### src/rtl/mem_arbiter_pkg.sv
// Shared types and helpers for the two-client DRAM port arbiter.
package mem_arbiter_pkg;

  typedef enum logic [1:0] {
    MARB_IDLE      = 2'd0,
    MARB_GRANT     = 2'd1,
    MARB_WAIT_RESP = 2'd2
  } marb_state_t;

  localparam logic OWNER_IC = 1'b0;
  localparam logic OWNER_DC = 1'b1;

  function automatic int ceil_log2(input int value);
    int r;
    r = 0;
    while ((1 << r) < value) r++;
    return r;
  endfunction

endpackage

### src/rtl/mem_arb_mux.sv
// Combinational client steering: 2:1 request mux toward DRAM, ready/valid demux back to the owner.
module mem_arb_mux
  import mem_arbiter_pkg::*;
#(
  parameter int MEM_DATA_BITS = 128,
  parameter int MEM_ADDR_BITS = 28
) (
  input  logic                       sel,
  input  logic                       req_en,
  input  logic                       data_en,
  input  logic                       resp_en,
  input  logic                       ic_req_valid,
  input  logic                       ic_req_rw,
  input  logic [MEM_ADDR_BITS-1:0]   ic_req_addr,
  input  logic                       ic_data_valid,
  input  logic [MEM_DATA_BITS-1:0]   ic_data_bits,
  input  logic [MEM_DATA_BITS/8-1:0] ic_data_mask,
  input  logic                       dc_req_valid,
  input  logic                       dc_req_rw,
  input  logic [MEM_ADDR_BITS-1:0]   dc_req_addr,
  input  logic                       dc_data_valid,
  input  logic [MEM_DATA_BITS-1:0]   dc_data_bits,
  input  logic [MEM_DATA_BITS/8-1:0] dc_data_mask,
  output logic                       ic_req_ready,
  output logic                       ic_data_ready,
  output logic                       ic_resp_valid,
  output logic                       dc_req_ready,
  output logic                       dc_data_ready,
  output logic                       dc_resp_valid,
  output logic                       mem_req_valid,
  output logic [MEM_ADDR_BITS-1:0]   mem_req_addr,
  output logic                       mem_req_rw,
  output logic                       mem_req_data_valid,
  output logic [MEM_DATA_BITS-1:0]   mem_req_data_bits,
  output logic [MEM_DATA_BITS/8-1:0] mem_req_data_mask,
  input  logic                       mem_req_ready,
  input  logic                       mem_req_data_ready,
  input  logic                       mem_resp_valid,
  output logic                       sel_req_valid,
  output logic                       sel_rw
);

  logic is_dc;
  logic sel_data_valid;

  // Separate assigns keep the req_fire -> data_en feedback acyclic per signal.
  assign is_dc          = (sel == OWNER_DC);
  assign sel_req_valid  = is_dc ? dc_req_valid  : ic_req_valid;
  assign sel_rw         = is_dc ? dc_req_rw     : ic_req_rw;
  assign sel_data_valid = is_dc ? dc_data_valid : ic_data_valid;

  assign mem_req_valid      = req_en & sel_req_valid;
  assign mem_req_addr       = req_en ? (is_dc ? dc_req_addr : ic_req_addr) : '0;
  assign mem_req_rw         = req_en & sel_rw;
  assign mem_req_data_valid = data_en & sel_data_valid;
  assign mem_req_data_bits  = data_en ? (is_dc ? dc_data_bits : ic_data_bits) : '0;
  assign mem_req_data_mask  = data_en ? (is_dc ? dc_data_mask : ic_data_mask) : '0;

  assign ic_req_ready  = req_en  & ~is_dc & mem_req_ready;
  assign dc_req_ready  = req_en  &  is_dc & mem_req_ready;
  assign ic_data_ready = data_en & ~is_dc & mem_req_data_ready;
  assign dc_data_ready = data_en &  is_dc & mem_req_data_ready;
  assign ic_resp_valid = resp_en & ~is_dc & mem_resp_valid;
  assign dc_resp_valid = resp_en &  is_dc & mem_resp_valid;

endmodule

### src/rtl/mem_arbiter.sv
// Round-robin owner of the single DRAM port between icache and dcache, one whole transaction per grant.
module mem_arbiter
  import mem_arbiter_pkg::*;
#(
  parameter int MEM_DATA_BITS = 128,
  parameter int MEM_ADDR_BITS = 28,
  parameter int READ_BEATS    = 4
) (
  input  logic                       clk,
  input  logic                       reset_n,
  input  logic                       ic_mem_req_valid,
  output logic                       ic_mem_req_ready,
  input  logic [MEM_ADDR_BITS-1:0]   ic_mem_req_addr,
  input  logic                       ic_mem_req_rw,
  input  logic                       ic_mem_req_data_valid,
  output logic                       ic_mem_req_data_ready,
  input  logic [MEM_DATA_BITS-1:0]   ic_mem_req_data_bits,
  input  logic [MEM_DATA_BITS/8-1:0] ic_mem_req_data_mask,
  output logic                       ic_mem_resp_valid,
  output logic [MEM_DATA_BITS-1:0]   ic_mem_resp_data,
  input  logic                       dc_mem_req_valid,
  output logic                       dc_mem_req_ready,
  input  logic [MEM_ADDR_BITS-1:0]   dc_mem_req_addr,
  input  logic                       dc_mem_req_rw,
  input  logic                       dc_mem_req_data_valid,
  output logic                       dc_mem_req_data_ready,
  input  logic [MEM_DATA_BITS-1:0]   dc_mem_req_data_bits,
  input  logic [MEM_DATA_BITS/8-1:0] dc_mem_req_data_mask,
  output logic                       dc_mem_resp_valid,
  output logic [MEM_DATA_BITS-1:0]   dc_mem_resp_data,
  output logic                       mem_req_valid,
  input  logic                       mem_req_ready,
  output logic [MEM_ADDR_BITS-1:0]   mem_req_addr,
  output logic                       mem_req_rw,
  output logic                       mem_req_data_valid,
  input  logic                       mem_req_data_ready,
  output logic [MEM_DATA_BITS-1:0]   mem_req_data_bits,
  output logic [MEM_DATA_BITS/8-1:0] mem_req_data_mask,
  input  logic                       mem_resp_valid,
  input  logic [MEM_DATA_BITS-1:0]   mem_resp_data,
  output logic                       proto_err
);

  localparam int BEAT_W = (ceil_log2(READ_BEATS) < 1) ? 1 : ceil_log2(READ_BEATS);
  localparam logic [BEAT_W-1:0] LAST_BEAT = BEAT_W'(READ_BEATS - 1);

  marb_state_t       state;
  logic              owner;
  logic              last_owner;
  logic              req_done;
  logic              data_done;
  logic [BEAT_W-1:0] beat_cnt;

  logic grant_en, resp_en, req_en, data_en;
  logic req_fire, data_fire;
  logic sel_req_valid, sel_rw;
  logic winner;

  assign grant_en  = (state == MARB_GRANT);
  assign resp_en   = (state == MARB_WAIT_RESP);
  assign req_en    = grant_en & ~req_done;
  assign req_fire  = mem_req_valid & mem_req_ready;
  // Write data may go out with the request beat or after it, never before.
  assign data_en   = grant_en & ~data_done & (req_done | (req_fire & sel_rw));
  assign data_fire = mem_req_data_valid & mem_req_data_ready;

  // Tie goes to whoever did not finish the previous transaction.
  assign winner = (ic_mem_req_valid & dc_mem_req_valid) ? ~last_owner : dc_mem_req_valid;

  assign ic_mem_resp_data = mem_resp_data;
  assign dc_mem_resp_data = mem_resp_data;

  mem_arb_mux #(
    .MEM_DATA_BITS (MEM_DATA_BITS),
    .MEM_ADDR_BITS (MEM_ADDR_BITS)
  ) u_mux (
    .sel                (owner),
    .req_en             (req_en),
    .data_en            (data_en),
    .resp_en            (resp_en),
    .ic_req_valid       (ic_mem_req_valid),
    .ic_req_rw          (ic_mem_req_rw),
    .ic_req_addr        (ic_mem_req_addr),
    .ic_data_valid      (ic_mem_req_data_valid),
    .ic_data_bits       (ic_mem_req_data_bits),
    .ic_data_mask       (ic_mem_req_data_mask),
    .dc_req_valid       (dc_mem_req_valid),
    .dc_req_rw          (dc_mem_req_rw),
    .dc_req_addr        (dc_mem_req_addr),
    .dc_data_valid      (dc_mem_req_data_valid),
    .dc_data_bits       (dc_mem_req_data_bits),
    .dc_data_mask       (dc_mem_req_data_mask),
    .ic_req_ready       (ic_mem_req_ready),
    .ic_data_ready      (ic_mem_req_data_ready),
    .ic_resp_valid      (ic_mem_resp_valid),
    .dc_req_ready       (dc_mem_req_ready),
    .dc_data_ready      (dc_mem_req_data_ready),
    .dc_resp_valid      (dc_mem_resp_valid),
    .mem_req_valid      (mem_req_valid),
    .mem_req_addr       (mem_req_addr),
    .mem_req_rw         (mem_req_rw),
    .mem_req_data_valid (mem_req_data_valid),
    .mem_req_data_bits  (mem_req_data_bits),
    .mem_req_data_mask  (mem_req_data_mask),
    .mem_req_ready      (mem_req_ready),
    .mem_req_data_ready (mem_req_data_ready),
    .mem_resp_valid     (mem_resp_valid),
    .sel_req_valid      (sel_req_valid),
    .sel_rw             (sel_rw)
  );

  always_ff @(posedge clk or negedge reset_n) begin
    if (!reset_n) begin
      state      <= MARB_IDLE;
      owner      <= OWNER_IC;
      last_owner <= OWNER_DC;
      req_done   <= 1'b0;
      data_done  <= 1'b0;
      beat_cnt   <= '0;
      proto_err  <= 1'b0;
    end else begin
      if (mem_resp_valid && !resp_en) proto_err <= 1'b1;
      case (state)
        MARB_IDLE: begin
          if (ic_mem_req_valid || dc_mem_req_valid) begin
            owner <= winner;
            state <= MARB_GRANT;
          end
        end
        MARB_GRANT: begin
          if (!req_done && !sel_req_valid) begin
            // Withdrawn before acceptance: release without rotating priority.
            state <= MARB_IDLE;
          end else begin
            if (req_fire)  req_done  <= 1'b1;
            if (data_fire) data_done <= 1'b1;
            if (req_fire && !sel_rw) begin
              state    <= MARB_WAIT_RESP;
              beat_cnt <= '0;
              req_done <= 1'b0;
            end else if ((req_done || req_fire) && (data_done || data_fire)) begin
              state      <= MARB_IDLE;
              last_owner <= owner;
              req_done   <= 1'b0;
              data_done  <= 1'b0;
            end
          end
        end
        MARB_WAIT_RESP: begin
          if (mem_resp_valid) begin
            if (beat_cnt == LAST_BEAT) begin
              beat_cnt   <= '0;
              state      <= MARB_IDLE;
              last_owner <= owner;
            end else begin
              beat_cnt <= beat_cnt + BEAT_W'(1);
            end
          end
        end
        default: state <= MARB_IDLE;
      endcase
    end
  end

endmodule

### config.mk
export PLATFORM = asap7
export DESIGN_NAME = mem_arbiter
export DESIGN_NICKNAME = d
export VERILOG_FILES = /design/src/rtl/mem_arbiter_pkg.sv /design/src/rtl/mem_arb_mux.sv /design/src/rtl/mem_arbiter.sv
export SDC_FILE = /design/constraint.sdc
export NUM_CORES = 1
export LEC_CHECK = 0
export BUFFER_PORTS_ARGS = -buffer_cell BUFx2_ASAP7_75t_R
export CORE_AREA = 2 2 29.7 29.9
export CORNER = TC
export CTS_CLUSTER_SIZE = 30
export DETAILED_ROUTE_END_ITERATION = 16
export DIE_AREA = 0 0 31.7 31.9
export PLACE_DENSITY = 0.37
export SLEW_MARGIN = 10
export SYNTH_ARGS = -nofsm -noshare
export SYNTH_HDL_FRONTEND = slang
export SYNTH_HIERARCHICAL = 1
export SYNTH_MINIMUM_KEEP_SIZE = 0
export SYNTH_SLANG_ARGS = --single-unit
### constraint.sdc
# times in ps, capacitances in fF
create_clock -name clk -period 513 [get_ports clk]
set_input_delay 25.65 -clock clk [delete_from_list [all_inputs] [get_ports clk]]
set_output_delay 25.65 -clock clk [all_outputs]
set_load 5 [all_outputs]
# Word level (Yosys, flattened, before mapping)
# Cells that the tools add are included.
classes:
  add_sub_neg: 1
  n_eq_ne: 11
  n_mux: 34
  bitwise: 28
  n_reduce_logical: 20
ops:
  columns: ["op", "n"]
  rows:
  - ["$mux W128", 2]
  - ["$mux W28", 2]
  - ["$mux W16", 2]
  - ["$and A1 B1 Y1", 22]
  - ["$mux W2", 10]
  - ["$mux W1", 15]
  - ["$ne A2 B2 Y1 const B", 4]
  - ["$reduce_and A4 Y1", 2]
  - ["$ne A2 B1 Y1 const B", 3]
  - ["$pmux W2 S3", 1]
  - ["$reduce_and A6 Y1", 1]
  - ["$not A1 Y1", 5]
  - ["$eq A2 B2 Y1 const B", 2]
  - ["$logic_and A1 B1 Y1", 4]
  - ["$logic_not A1 Y1", 4]
  - ["$ne A4 B1 Y1 const B", 1]
  - ["$pmux W2 S2", 1]
  - ["$reduce_and A2 Y1", 2]
  - ["$logic_or A1 B1 Y1", 3]
  - ["$reduce_and A3 Y1", 1]
  - ["$reduce_bool A3 Y1", 1]
  - ["$add A2 B1 Y2 const B", 1]
  - ["$eq A2 B1 Y1 const B", 1]
  - ["$logic_not A2 Y1", 1]
  - ["3 further kinds", 3]
word_totals:
  reg_bits: 9
  out_inout_bits: 438
  elab_cells: 101

# Logic depth before layout (Yosys ltp)
# Gate-level depths: netlist (run 1).
depth:
  word_depth: 15
  mapped_depth: 12
  ltp_nobuf: 10

# Modules after synthesis
# The synthesis (run 1) kept the hierarchy.
by_module_without_submodules:
  columns: ["mod", "instances", "cells_each", "area_per_inst_um2", "seq_area_each_um2"]
  rows:
  - ["mem_arb_mux", 1, 589, 56.177, 0.000]
  - ["mem_arbiter", 1, 322, 27.498, 3.412]

# Worst setup path before layout (run 1)
# OpenSTA, ideal clock, no wires.
synth_path:
  kind: "register -> register"
  startpoint: "register owner"
  endpoint: "register last_owner"
  t_arrival_ps: 422.5
  slack_ps: 64.1
  path_stages_with_launch: 13
  n_path_buf: 2
  period_less_slack_ps: 448.9
  path_cell_list: "DFFASRHQNx1 -> INVx1 -> BUFx6f -> AND2x2 -> AO21x2 -> AND2x2 -> AND3x1 -> OA211x2 -> BUFx2 -> AND2x2 -> AOI21x1 -> OR4x1 -> AOI211x1"
synth_via:
  elab_chain_len: 12
synth_rtl:
  columns: ["element", "line_no", "rtl"]
  rows:
  - ["from (decl)", "mem_arbiter.sv:48", "logic owner;"]
  - ["from (signal assigned)", "mem_arbiter.sv:126", "owner <= winner;"]
  - ["$mux W1", "mem_arb_mux.sv:48", "assign sel_req_valid = is_dc ? dc_req_valid : ic_req_valid;"]
  - ["net sel_req_valid", "mem_arbiter.sv:56", "logic sel_req_valid, sel_rw;"]
  - ["$and A1 B1 Y1", "mem_arb_mux.sv:52", "assign mem_req_valid = req_en & sel_req_valid;"]
  - ["net mem_req_valid", "mem_arbiter.sv:31", "output logic mem_req_valid,"]
  - ["$and A1 B1 Y1", "mem_arbiter.sv:62", "assign req_fire = mem_req_valid & mem_req_ready;"]
  - ["$and A1 B1 Y1", "mem_arbiter.sv:64", "assign data_en = grant_en & ~data_done & (req_done | (req_fire & sel_rw));"]
  - ["$or A1 B1 Y1", "mem_arbiter.sv:64", null]
  - ["$and A1 B1 Y1", "mem_arbiter.sv:64", null]
  - ["net data_en", "mem_arbiter.sv:54", "logic grant_en, resp_en, req_en, data_en;"]
  - ["$and A1 B1 Y1", "mem_arb_mux.sv:55", "assign mem_req_data_valid = data_en & sel_data_valid;"]
  - ["net mem_req_data_valid", "mem_arbiter.sv:35", "output logic mem_req_data_valid,"]
  - ["$and A1 B1 Y1", "mem_arbiter.sv:65", "assign data_fire = mem_req_data_valid & mem_req_data_ready;"]
  - ["$logic_or A1 B1 Y1", "mem_arbiter.sv:141", "end else if ((req_done || req_fire) && (data_done || data_fire)) begin"]
  - ["$logic_and A1 B1 Y1", "mem_arbiter.sv:141", null]
  - ["$ne A2 B1 Y1 (no line)", null, null]
  - ["$reduce_and A6 Y1 (no line)", null, null]
  - ["to (signal assigned)", "mem_arbiter.sv:143", "last_owner <= owner;"]
  - ["to (signal assigned)", "mem_arbiter.sv:154", "last_owner <= owner;"]
  - ["to (decl)", "mem_arbiter.sv:49", "logic last_owner;"]
# The timed path passes the listed nets, and every way through them passes these cells. The select of a mux whose other input is x is not followed.
# A chain may end at the register's enable or synchronous reset.

# Worst setup path after layout (run 1)
layout_path:
  startpoint: "register owner"
  endpoint: "output mem_req_data_bits[33]"
layout_via:
  elab_chain_len: 7
layout_rtl:
  columns: ["element", "line_no", "rtl"]
  rows:
  - ["$mux W1", "mem_arb_mux.sv:48", null]
  - ["net sel_req_valid", "mem_arbiter.sv:56", null]
  - ["$and A1 B1 Y1", "mem_arb_mux.sv:52", null]
  - ["$and A1 B1 Y1", "mem_arbiter.sv:62", null]
  - ["$and A1 B1 Y1", "mem_arbiter.sv:64", null]
  - ["$or A1 B1 Y1", "mem_arbiter.sv:64", null]
  - ["$and A1 B1 Y1", "mem_arbiter.sv:64", null]
  - ["net data_en", "mem_arbiter.sv:54", null]
  - ["$mux W128", "mem_arb_mux.sv:56", "assign mem_req_data_bits = data_en ? (is_dc ? dc_data_bits : ic_data_bits) : '0;"]
  - ["to (decl)", "mem_arbiter.sv:37", "output logic [MEM_DATA_BITS-1:0] mem_req_data_bits,"]
# The timed path passes the listed nets, and every way through them passes these cells.

==> results.sh, run 1 <==
export IMPL_pwr_density_cell_mw_per_mm2=9570
export IMPL_grt_busiest_layer="M2"
export IMPL_initialDrtViolationCount=181
export IMPL_grt_pass1_wl_um=5740
export IMPL_total_power_mw=1.04
export IMPL_netlist_instances=911
export IMPL_cts_root_buf="BUFx8"
export IMPL_fin_nets=1645
export IMPL_static_leakage_power_nw=118
export IMPL_period_share_pct=94.1
export IMPL_grt_m3_usage_pct=6.71
export IMPL_end_kind="output pin"
export IMPL_yosysWarnings=33
export IMPL_core_um2=761
export IMPL_cts_setup_buffers=0
export IMPL_wl_per_cell_um=3.11
export IMPL_hpwl_um=3840
export IMPL_ant_nets=0
export IMPL_ir_drop_mv=2.63
export IMPL_required_ps=487
export IMPL_maxCapViolCount=0
export IMPL_slew_viol_final=0
export IMPL_hold_viol=0
export IMPL_grt_max_degree=105
export IMPL_place_inst=1411
export IMPL_io_buffers=536
export IMPL_diodes=0
export IMPL_relSlewSlack_pct=28.4
export IMPL_ioPinCount=921
export IMPL_yosysSeqAreaShare_pct=4.08
export IMPL_fmax_mhz=2070
export IMPL_path_max_fanout=35
export IMPL_yosys_area_share_xor_xnor_pct=0
export IMPL_drive_gt1_share_pct=79.9
export IMPL_m3_length_um=1350
export IMPL_synth_fa_ha_area_share_pct=0
export IMPL_numCtsBuffers=3
export IMPL_wl_m2_um=1380
export IMPL_gr_total_overflow=0
export IMPL_m4_length_um=914
export IMPL_die_height_um=31.9
export IMPL_cts_tree="done"
export IMPL_synth_cell_types=29
export IMPL_clk_latency_ps=42
export IMPL_synth_simple_gate_area_share_pct=43.9
export IMPL_tightestPinTransition_ps=229
export IMPL_cts_num_sinks=9
export IMPL_rsz0062_at_grt="no"
export IMPL_criticalPathCategory="flip-flop to output pin"
export IMPL_start_kind="flip-flop"
export IMPL_grt_use_total_pct=4.75
export IMPL_fin_worst_skew_ps=0.831
export IMPL_die_w_um=31.7
export IMPL_dp_slack_ps=75.6
export IMPL_setup_viol=0
export IMPL_clkSlewWorstSetupHoldPaths_ps=11
export IMPL_place_congestion=0.597
export IMPL_htree_levels=1
export IMPL_use_m2_pct=8.45
export IMPL_avgSynthCellArea_um2=0.0918
export IMPL_fp_dieArea_mm2=0.00101
export IMPL_final_cells=1417
export IMPL_finalCriticalPeriod_ps=483
export IMPL_ys_seq_elements=9
export IMPL_wirelength_um=4410
export IMPL_cp_data_arrival_time_ps=457
export IMPL_start_util_pct=11.0
export IMPL_synth_compound_area_share_pct=21.6
export IMPL_setup_tns_ps=0
export IMPL_clock_path_buffers=2
export IMPL_synth_comb_area_leader="simple AND/OR/NAND/NOR gates"
export IMPL_firstDrtPassIters=3
export IMPL_via_per_inst=6.01
export IMPL_m4_usage_pct=4.81
export IMPL_drc=0
export IMPL_grt_pass1_vias=7849
export IMPL_num_rows=102
export IMPL_setup_ws_ps=30.4
export IMPL_hp_class="input pin to async pin"
export IMPL_status="completed"
export IMPL_syn_area_um2=83.7
export IMPL_areaGrowthSynthToFinish_pct=29.3
export IMPL_num_vias=8510
## final timing paths
path / from / to / slack, ps / depth (start not counted)
max in group asynchronous: reset_n / last_owner / 483 / 2
hold / removal: reset_n / beat_cnt[0] / 1 / 2
min in group clk: mem_resp_valid / proto_err / 24 / 3
hold reg to reg: proto_err / proto_err / 57 / 1
setup reg to reg: owner / last_owner / 106 / 10
setup / recovery: owner / mem_req_data_bits[33] / 30 / 9
## flip-flops by register name (all words and copies together) (netlist names)
signal      count
beat_cnt        2
state           2
data_done       1
last_owner      1
owner           1
proto_err       1
req_done        1
## layout by cell type (no fill, tap or decap), types with 2 or more instances in the layout
cell	instances
AND2x2	294
AND2x4	61
AND3x1	12
AO21x1	180
AO21x2	2
AO32x1	3
BUFx2	538
BUFx3	11
BUFx6f	2
BUFx8	3
DFFASRHQNx1	9
INVx1	9
INVx4	3
NAND2x1	3
OA211x2	3
OA21x2	3
OAI21x1	2
OR2x2	3
TIEHIx1	9
## layer usage
metal	vias up	part of all wire, %
M1	3127	-
M2	3834	31
M3	819	31
M4	466	21
M5	250	12
M6	14	5.0
M7	-	0.023
## critical path, stage by stage (launching register included)
cell and delay, ps:
DFFASRHQNx1 70, INVx4 33, AND2x2 32, AO21x2 28, AND2x2 26, AND3x1 23
OA211x2 55, BUFx6f 39, AND2x4 43, BUFx2 28
## cell usage after synthesis (all sizes together)
master / count / area (um2)
NOR2: 1 / 0.0875
OAI21: 2 / 0.233
NAND2: 4 / 0.408
OR4: 1 / 0.102
OA21: 3 / 0.306
DFFASRHQN: 9 / 3.41
BUF: 313 / 24.8
AO21: 182 / 16.0
AND4: 1 / 0.117
AO211: 1 / 0.233
AO32: 3 / 0.350
AND3: 12 / 1.05
INV: 12 / 0.612
OA31: 1 / 0.219
AND2: 355 / 34.6
AOI211: 1 / 0.175
TIEHI: 1 / 0.0437
AOI21: 1 / 0.117
OA211: 3 / 0.350
AND5: 1 / 0.117
OR2: 3 / 0.262
AOI22: 1 / 0.146
## layout make-up
type / instances / area (um2)
timing repair buffer: 551 / 40.8
multi-input combinational: 576 / 54.8
fill: 3181 / 653
inverter: 12 / 0.656
tie: 9 / 0.394
sequential: 9 / 3.41
clock buffer: 4 / 0.598
tap: 256 / 7.46
## cells by family after synthesis
kind of cell | count (synthesis)
and+or+nand+nor | 378
buffers and inverters | 325
other | 1
DFF | 9
AOI/OAI and AO/OA | 198
## where the power goes
part           internal (mW)  total (mW)  switching, mW
registers             0.0289      0.0383        0.00940
clock network         0.0216      0.0295        0.00787
logic                  0.449       0.967          0.518
## what timing repair did
action / CTS / global route
hold buffers: 1 / 0
gates resized for setup: 0 / 0
endpoints found under the hold margin: 9 / 0
## stage by stage
| stage | utilization, % | instance area [um2] | hold slack [ps] |
|---|---|---|---|
| final | 14.2 | 108 | 1.05 |
| after global routing | 14.2 | 108 | 1.97 |
| after CTS | 14.2 | 108 | 1.31 |
| after detailed placement | 14.1 | 107 | 29.3 |
| after global placement | 14.1 | 107 | 29.1 |
| after floorplan | - | 84.0 | -1.02 |
Note: power is estimated with default switching activity, not from simulation.
==> run 2: changes to the inputs <==
--- a/config.mk
+++ b/config.mk
@@ -5,12 +5,13 @@
 export SDC_FILE = /design/constraint.sdc
 export NUM_CORES = 1
 export LEC_CHECK = 0
+export ABC_AREA = 1
 export BUFFER_PORTS_ARGS = -buffer_cell BUFx2_ASAP7_75t_R
-export CORE_AREA = 2 2 29.7 29.9
+export CORE_AREA = 2 2 29.9 30.1
 export CORNER = TC
 export CTS_CLUSTER_SIZE = 30
 export DETAILED_ROUTE_END_ITERATION = 16
-export DIE_AREA = 0 0 31.7 31.9
+export DIE_AREA = 0 0 31.9 32.1
 export PLACE_DENSITY = 0.37
 export SLEW_MARGIN = 10
 export SYNTH_ARGS = -nofsm -noshare
==> run 2 against run 1 <==
  * Maximum frequency is 0.18% lower
  * Sequential share of layout area is 0.17 points lower
  * Area after synthesis is 4.7% higher
  * Non-clock buffer count is 14 higher
  * Via count is 2.7% higher
  * Sequential cell count stayed put
  * First-iteration DRC count is 44% lower
  * Highest routed layer unchanged
  * Critical endpoint is now mem_req_data_bits[110]
  * Clock power is 24% higher
  * Sequential power is 5.5% higher
  * Critical path depth is 3 higher
==> results.sh, run 2 <==
export IMPL_status="completed"
export IMPL_finalCriticalPeriod_ps=483
export IMPL_wirelength_um=4630
export IMPL_cts_num_sinks=9
export IMPL_clk_latency_ps=43
export IMPL_grt_pass1_wl_um=5990
export IMPL_hpwl_um=4010
export IMPL_hold_viol=0
export IMPL_die_height_um=32.1
export IMPL_mostFrequentLayoutCells="BUFx2, NAND2x1, AOI21x1"
export IMPL_required_ps=487
export IMPL_gr_total_overflow=0
export IMPL_largest_registers="beat_cnt (2), state (2)"
export IMPL_dp_slack_ps=35.2
export IMPL_avgSynthCellArea_um2=0.0945
export IMPL_pwr_density_cell_mw_per_mm2=9870
export IMPL_clkSlewWorstSetupHoldPaths_ps=11
export IMPL_rsz0062_at_grt="no"
export IMPL_drive_gt1_share_pct=49.5
export IMPL_cp_data_arrival_time_ps=458
export IMPL_clock_path_buffers=2
export IMPL_cts_tree="done"
export IMPL_yosysSeqAreaShare_pct=3.89
export IMPL_path_max_fanout=33
export IMPL_place_congestion=0.586
export IMPL_synth_top_area_share_pct=36.1
export IMPL_wl_per_cell_um=3.20
export IMPL_final_cells=1449
export IMPL_via_per_inst=6.03
export IMPL_ioPinCount=921
export IMPL_synth_most_common_cell="NAND2x1"
export IMPL_setup_viol=0
export IMPL_initialDrtViolationCount=102
export IMPL_hp_class="input pin to async pin"
export IMPL_reg2reg_from="state[0]"
export IMPL_setup_ws_ps=29.5
export IMPL_ys_seq_elements=9
export IMPL_numCtsBuffers=3
export IMPL_ir_drop_mv=2.38
export IMPL_total_power_mw=1.13
export IMPL_die_w_um=31.9
export IMPL_fp_dieArea_mm2=0.00102
export IMPL_r2r_slack_ps=64
export IMPL_crit_path_cell_trace="INVx4 > AND3x1 > INVx2 > AOI21x1 > INVx1 > OAI21x1 > AND3x1 > OA21x2 > INVx6 > BUFx16f > AOI21x1 > BUFx2"
export IMPL_place_inst=1429
export IMPL_io_buffers=536
export IMPL_netlist_instances=927
export IMPL_drc=0
export IMPL_htree_levels=1
export IMPL_fmax_mhz=2070
export IMPL_setup_tns_ps=0
export IMPL_grt_pass1_vias=8203
export IMPL_grt_max_degree=71
export IMPL_maxCapViolCount=0
export IMPL_ys_flop_type="DFFASRHQNx1"
export IMPL_relSlewSlack_pct=39.2
export IMPL_start_util_pct=11.3
export IMPL_grt_use_total_pct=4.89
export IMPL_criticalPathCategory="flip-flop to output pin"
export IMPL_num_vias=8738
export IMPL_core_um2=773
export IMPL_final_area_um2=114
export IMPL_r2r_end="last_owner"
export IMPL_firstDrtPassIters=4
export IMPL_cts_root_buf="BUFx8"
export IMPL_diodes=0
export IMPL_end_kind="output pin"
export IMPL_synth_cell_types=27
export IMPL_synthTopCellsByCount="NAND2x1, BUFx2, AOI21x1"
export IMPL_static_leakage_power_nw=97.5
export IMPL_period_share_pct=94.2
export IMPL_critPathLaunch="state[0]"
export IMPL_placed_cell_area_um2=110
export IMPL_worstRegToRegCells=16
export IMPL_syn_area_um2=87.6
export IMPL_yosysWarnings=33
export IMPL_nFillCells=3285
export IMPL_synthArstFlopShare_pct=100
export IMPL_synth_area_leader_cell="NAND2x1"
export IMPL_cpPeakStageDelay_ps=77
export IMPL_ant_nets=0
export IMPL_start_kind="flip-flop"
export IMPL_num_rows=103
export IMPL_areaGrowthSynthToFinish_pct=30.4
export IMPL_fin_nets=1675
export IMPL_layout_commonest_cell="BUFx2"
export IMPL_worst_path_max_delay_cell="DFFASRHQNx1"
export IMPL_yosys_top_cells_area="NAND2x1, AOI21x1, BUFx2"
export IMPL_tightestPinTransition_ps=195
export IMPL_fin_worst_skew_ps=1.22
export IMPL_slew_viol_final=0
==> run 2: worst max path at each step <==
| stage | end | slack (ps) | depth (start not counted) |
|---|---|---|---|
| floorplan | last_owner | 3 | 18 |
| global placement | last_owner | 45 | 16 |
| detailed placement | mem_req_data_bits[2] | 35 | 12 |
| CTS | mem_req_data_bits[2] | -8 | 12 |
| global route | mem_req_data_bits[110] | 6 | 12 |
| finish | mem_req_data_bits[110] | 30 | 12 |
==> run 2: layout make-up <==
type                    instances  area (um2)  share of cell area, %
multi-input cells             582        57.0                   49.9
inverters                      21        1.25                   1.10
flip-flops and latches          9        3.41                   2.99
clock buffers                   4       0.729                  0.638
tie cells                       9       0.394                  0.345
well taps                     258        7.52                   6.59
repair buffers                565        43.8                   38.4
repair inverters                1      0.0583                 0.0511
==> run 2: what timing repair did <==
action / CTS / global route
cloned: 0 / 7
hold buffers: 1 / 0
pin swaps: 0 / 1
gates resized for setup: 1 / 22
endpoints found under the hold margin: 9 / 0
setup buffers: 0 / 7
endpoints found under the setup margin: 51 / 121
==> run 2: power breakdown <==
part | switching [mW] | leakage (nW) | total (mW) | internal [mW]
Sequential | 0.00969 | 1.52 | 0.0404 | 0.0307
Combinational | 0.712 | 95.0 | 1.05 | 0.337
Clock | 0.00877 | 1.02 | 0.0367 | 0.0279
Total | 0.731 | 97.5 | 1.13 | 0.396
==> run 2: layer usage <==
| metal | up-vias | wire length, um | share of wire, % | GRT usage (%) |
|---|---|---|---|---|
| M1 | 3175 | - | - | - |
| M2 | 4053 | 1430 | 31 | 8.94 |
| M3 | 803 | 1480 | 32 | 6.87 |
| M4 | 483 | 996 | 21 | 4.97 |
| M5 | 204 | 559 | 12 | 2.94 |
| M6 | 20 | 165 | 3.6 | 1.97 |
| M7 | - | 1 | 0.022 | 0 |
==> run 2: per-stage QoR <==
| stage | util (%) | hold slack [ps] |
|---|---|---|
| 2_1_floorplan | - | -1.02 |
| 3_3_place_gp | 14.3 | 29.6 |
| 3_5_place_dp | 14.3 | 30.0 |
| 4_1_cts | 14.4 | 0.472 |
| 5_1_grt | 14.8 | 1.65 |
| 6_report | 14.8 | 0.0843 |
==> run 2: logic make-up (layout without fill, tap and decap cells) <==
group	count (synthesis)	count (layout)	share of synthesized area [%]
AO/OA/AOI/OAI	199	199	26.3
other	1	9	0.0499
flip-flops	9	9	3.89
AND/OR/NAND/NOR	383	383	38.7
buffers and inverters	335	591	31.0
==> run 2: worst max-delay path, delay by kind of cell, from the launching register on <==
kind            cells  cell delay (ps)
buf+inv             6              151
compound gates      4               87
flops               1               77
simple gates        2               65
==> run 3: changes to the inputs <==
--- a/config.mk
+++ b/config.mk
@@ -5,14 +5,14 @@
 export SDC_FILE = /design/constraint.sdc
 export NUM_CORES = 1
 export LEC_CHECK = 0
-export ABC_AREA = 1
+export ABC_AREA = 0
 export BUFFER_PORTS_ARGS = -buffer_cell BUFx2_ASAP7_75t_R
-export CORE_AREA = 2 2 29.9 30.1
+export CORE_AREA = 2 2 29.7 29.9
 export CORNER = TC
 export CTS_CLUSTER_SIZE = 30
 export DETAILED_ROUTE_END_ITERATION = 16
-export DIE_AREA = 0 0 31.9 32.1
-export PLACE_DENSITY = 0.37
+export DIE_AREA = 0 0 31.7 31.9
+export PLACE_DENSITY = 0.39
 export SLEW_MARGIN = 10
 export SYNTH_ARGS = -nofsm -noshare
 export SYNTH_HDL_FRONTEND = slang
==> run 3 against run 2 <==
  * Non-clock buffer count fell by 13
  * First-iteration DRC count rose by 59%
  * Combinational power fell by 7%
  * Critical endpoint is now mem_req_data_bits[19]
==> results.sh, run 3 (synthesis results as in run 1) <==
export IMPL_status="completed"
export IMPL_setup_viol=0
export IMPL_rsz0062_at_grt="no"
export IMPL_num_vias=8491
export IMPL_dp_slack_ps=27.4
export IMPL_core_um2=761
export IMPL_mostFrequentLayoutCells="BUFx2, AND2x2, AO21x1"
export IMPL_via_per_inst=5.99
export IMPL_layout_commonest_cell="BUFx2"
export IMPL_grt_pass1_wl_um=6060
export IMPL_hpwl_um=4130
export IMPL_tightestPinTransition_ps=177
export IMPL_hp_class="input pin to async pin"
export IMPL_io_buffers=536
export IMPL_nFillCells=3161
export IMPL_setup_tns_ps=0
export IMPL_ir_drop_mv=2.03
export IMPL_initialDrtViolationCount=162
export IMPL_fin_nets=1646
export IMPL_period_share_pct=95.3
export IMPL_path_max_fanout=37
export IMPL_total_power_mw=1.04
export IMPL_cts_tree="done"
export IMPL_drc=0
export IMPL_slew_viol_final=0
export IMPL_grt_max_degree=105
export IMPL_ant_nets=0
export IMPL_end_kind="output pin"
export IMPL_required_ps=487
export IMPL_clk_latency_ps=42
export IMPL_num_rows=102
export IMPL_static_leakage_power_nw=119
export IMPL_cts_num_sinks=9
export IMPL_gr_total_overflow=0
export IMPL_maxCapViolCount=0
export IMPL_drive_gt1_share_pct=79.9
export IMPL_die_height_um=31.9
export IMPL_r2r_slack_ps=93
export IMPL_clock_path_buffers=2
export IMPL_largest_registers="beat_cnt (2), state (2)"
export IMPL_fp_dieArea_mm2=0.00101
export IMPL_diodes=0
export IMPL_numCtsBuffers=3
export IMPL_place_congestion=0.589
export IMPL_fmax_mhz=2050
export IMPL_wl_per_cell_um=3.32
export IMPL_cp_data_arrival_time_ps=463
export IMPL_grt_use_total_pct=5.07
export IMPL_relSlewSlack_pct=44.7
export IMPL_areaGrowthSynthToFinish_pct=29.7
export IMPL_start_kind="flip-flop"
export IMPL_grt_pass1_vias=8056
export IMPL_fin_worst_skew_ps=0.816
export IMPL_pwr_density_cell_mw_per_mm2=9610
export IMPL_hold_viol=0
export IMPL_clkSlewWorstSetupHoldPaths_ps=11
export IMPL_cts_root_buf="BUFx8"
export IMPL_final_util_pct=14.3
export IMPL_finalCriticalPeriod_ps=489
export IMPL_htree_levels=1
export IMPL_die_w_um=31.7
export IMPL_ioPinCount=921
export IMPL_firstDrtPassIters=5
export IMPL_setup_ws_ps=24.1
export IMPL_wirelength_um=4700
export IMPL_criticalPathCategory="flip-flop to output pin"
export IMPL_start_util_pct=11.0
[run 3: cell count changes in the layout (fill, tap and decap cells not counted), moves of 4 or more]
cell     delta
NAND2x1   -358
AND2x2    +292
AOI21x1   -178
AO21x1    +176
AND2x4     +61
BUFx3       -8
BUFx12f     -7
OAI21x1     -7
INVx1       -6
AND3x1      +4
[run 3: critical path, cell delays in order (launching register included)]
cell	delay (ps)
DFFASRHQNx1	70
INVx3	39
INVx4	33
AO21x2	45
AND2x2	26
AND3x1	22
OA211x2	44
BUFx3	31
BUFx6f	32
AND2x2	33
BUFx2	27
[run 3: layout make-up]
type | instances | area (um2) | share of cell area [%]
inverter | 12 | 0.642 | 0.591
tap | 256 | 7.46 | 6.88
multi-input combinational | 576 | 54.8 | 50.5
clock buffer | 4 | 0.598 | 0.551
sequential | 9 | 3.41 | 3.14
timing repair buffer | 552 | 41.2 | 37.9
tie | 9 | 0.394 | 0.363
[run 3: routing by layer]
| metal | global-route usage [%] | vias to the layer above | routed length, um |
|---|---|---|---|
| M3 | 6.94 | 795 | 1400 |
| M7 | 0 | - | 0 |
| M4 | 5.82 | 460 | 1030 |
| M6 | 2.62 | 12 | 240 |
| M2 | 8.48 | 3831 | 1410 |
| M1 | - | 3129 | - |
| M5 | 3.02 | 264 | 622 |
[run 3: worst paths after layout]
check,from,to,depth (start not counted)
max reg2reg,owner,state[0],8
min in group clk,mem_resp_valid,proto_err,3
max in group asynchronous,reset_n,last_owner,2
min,reset_n,beat_cnt[0],2
max,owner,mem_req_data_bits[19],10
min reg2reg,proto_err,proto_err,1
[run 3: what timing repair did]
| item | CTS | global route |
|---|---|---|
| endpoints found under the hold margin | 9 | 0 |
| hold buffers | 1 | 0 |
| pin swaps | 0 | 0 |
| setup buffers | 0 | 2 |
| gates resized for setup | 5 | 0 |
| endpoints found under the setup margin | 52 | 116 |
[run 3: power breakdown]
group          switching (mW)  total [mW]  internal, mW
logic                   0.524       0.975         0.451
clock network         0.00777      0.0294        0.0216
registers             0.00932      0.0383        0.0289
[run 3: metrics by stage]
| step | instance area [um2] | hold WS, ps | instances |
|---|---|---|---|
| 2_1_floorplan | 84.0 | -1.02 | 919 |
| 3_3_place_gp | 107 | 29.0 | 1410 |
| 3_5_place_dp | 107 | 28.8 | 1410 |
| 4_1_cts | 108 | 1.31 | 1415 |
| 5_1_grt | 109 | 1.94 | 1418 |
| 6_report | 109 | 0.632 | 1418 |
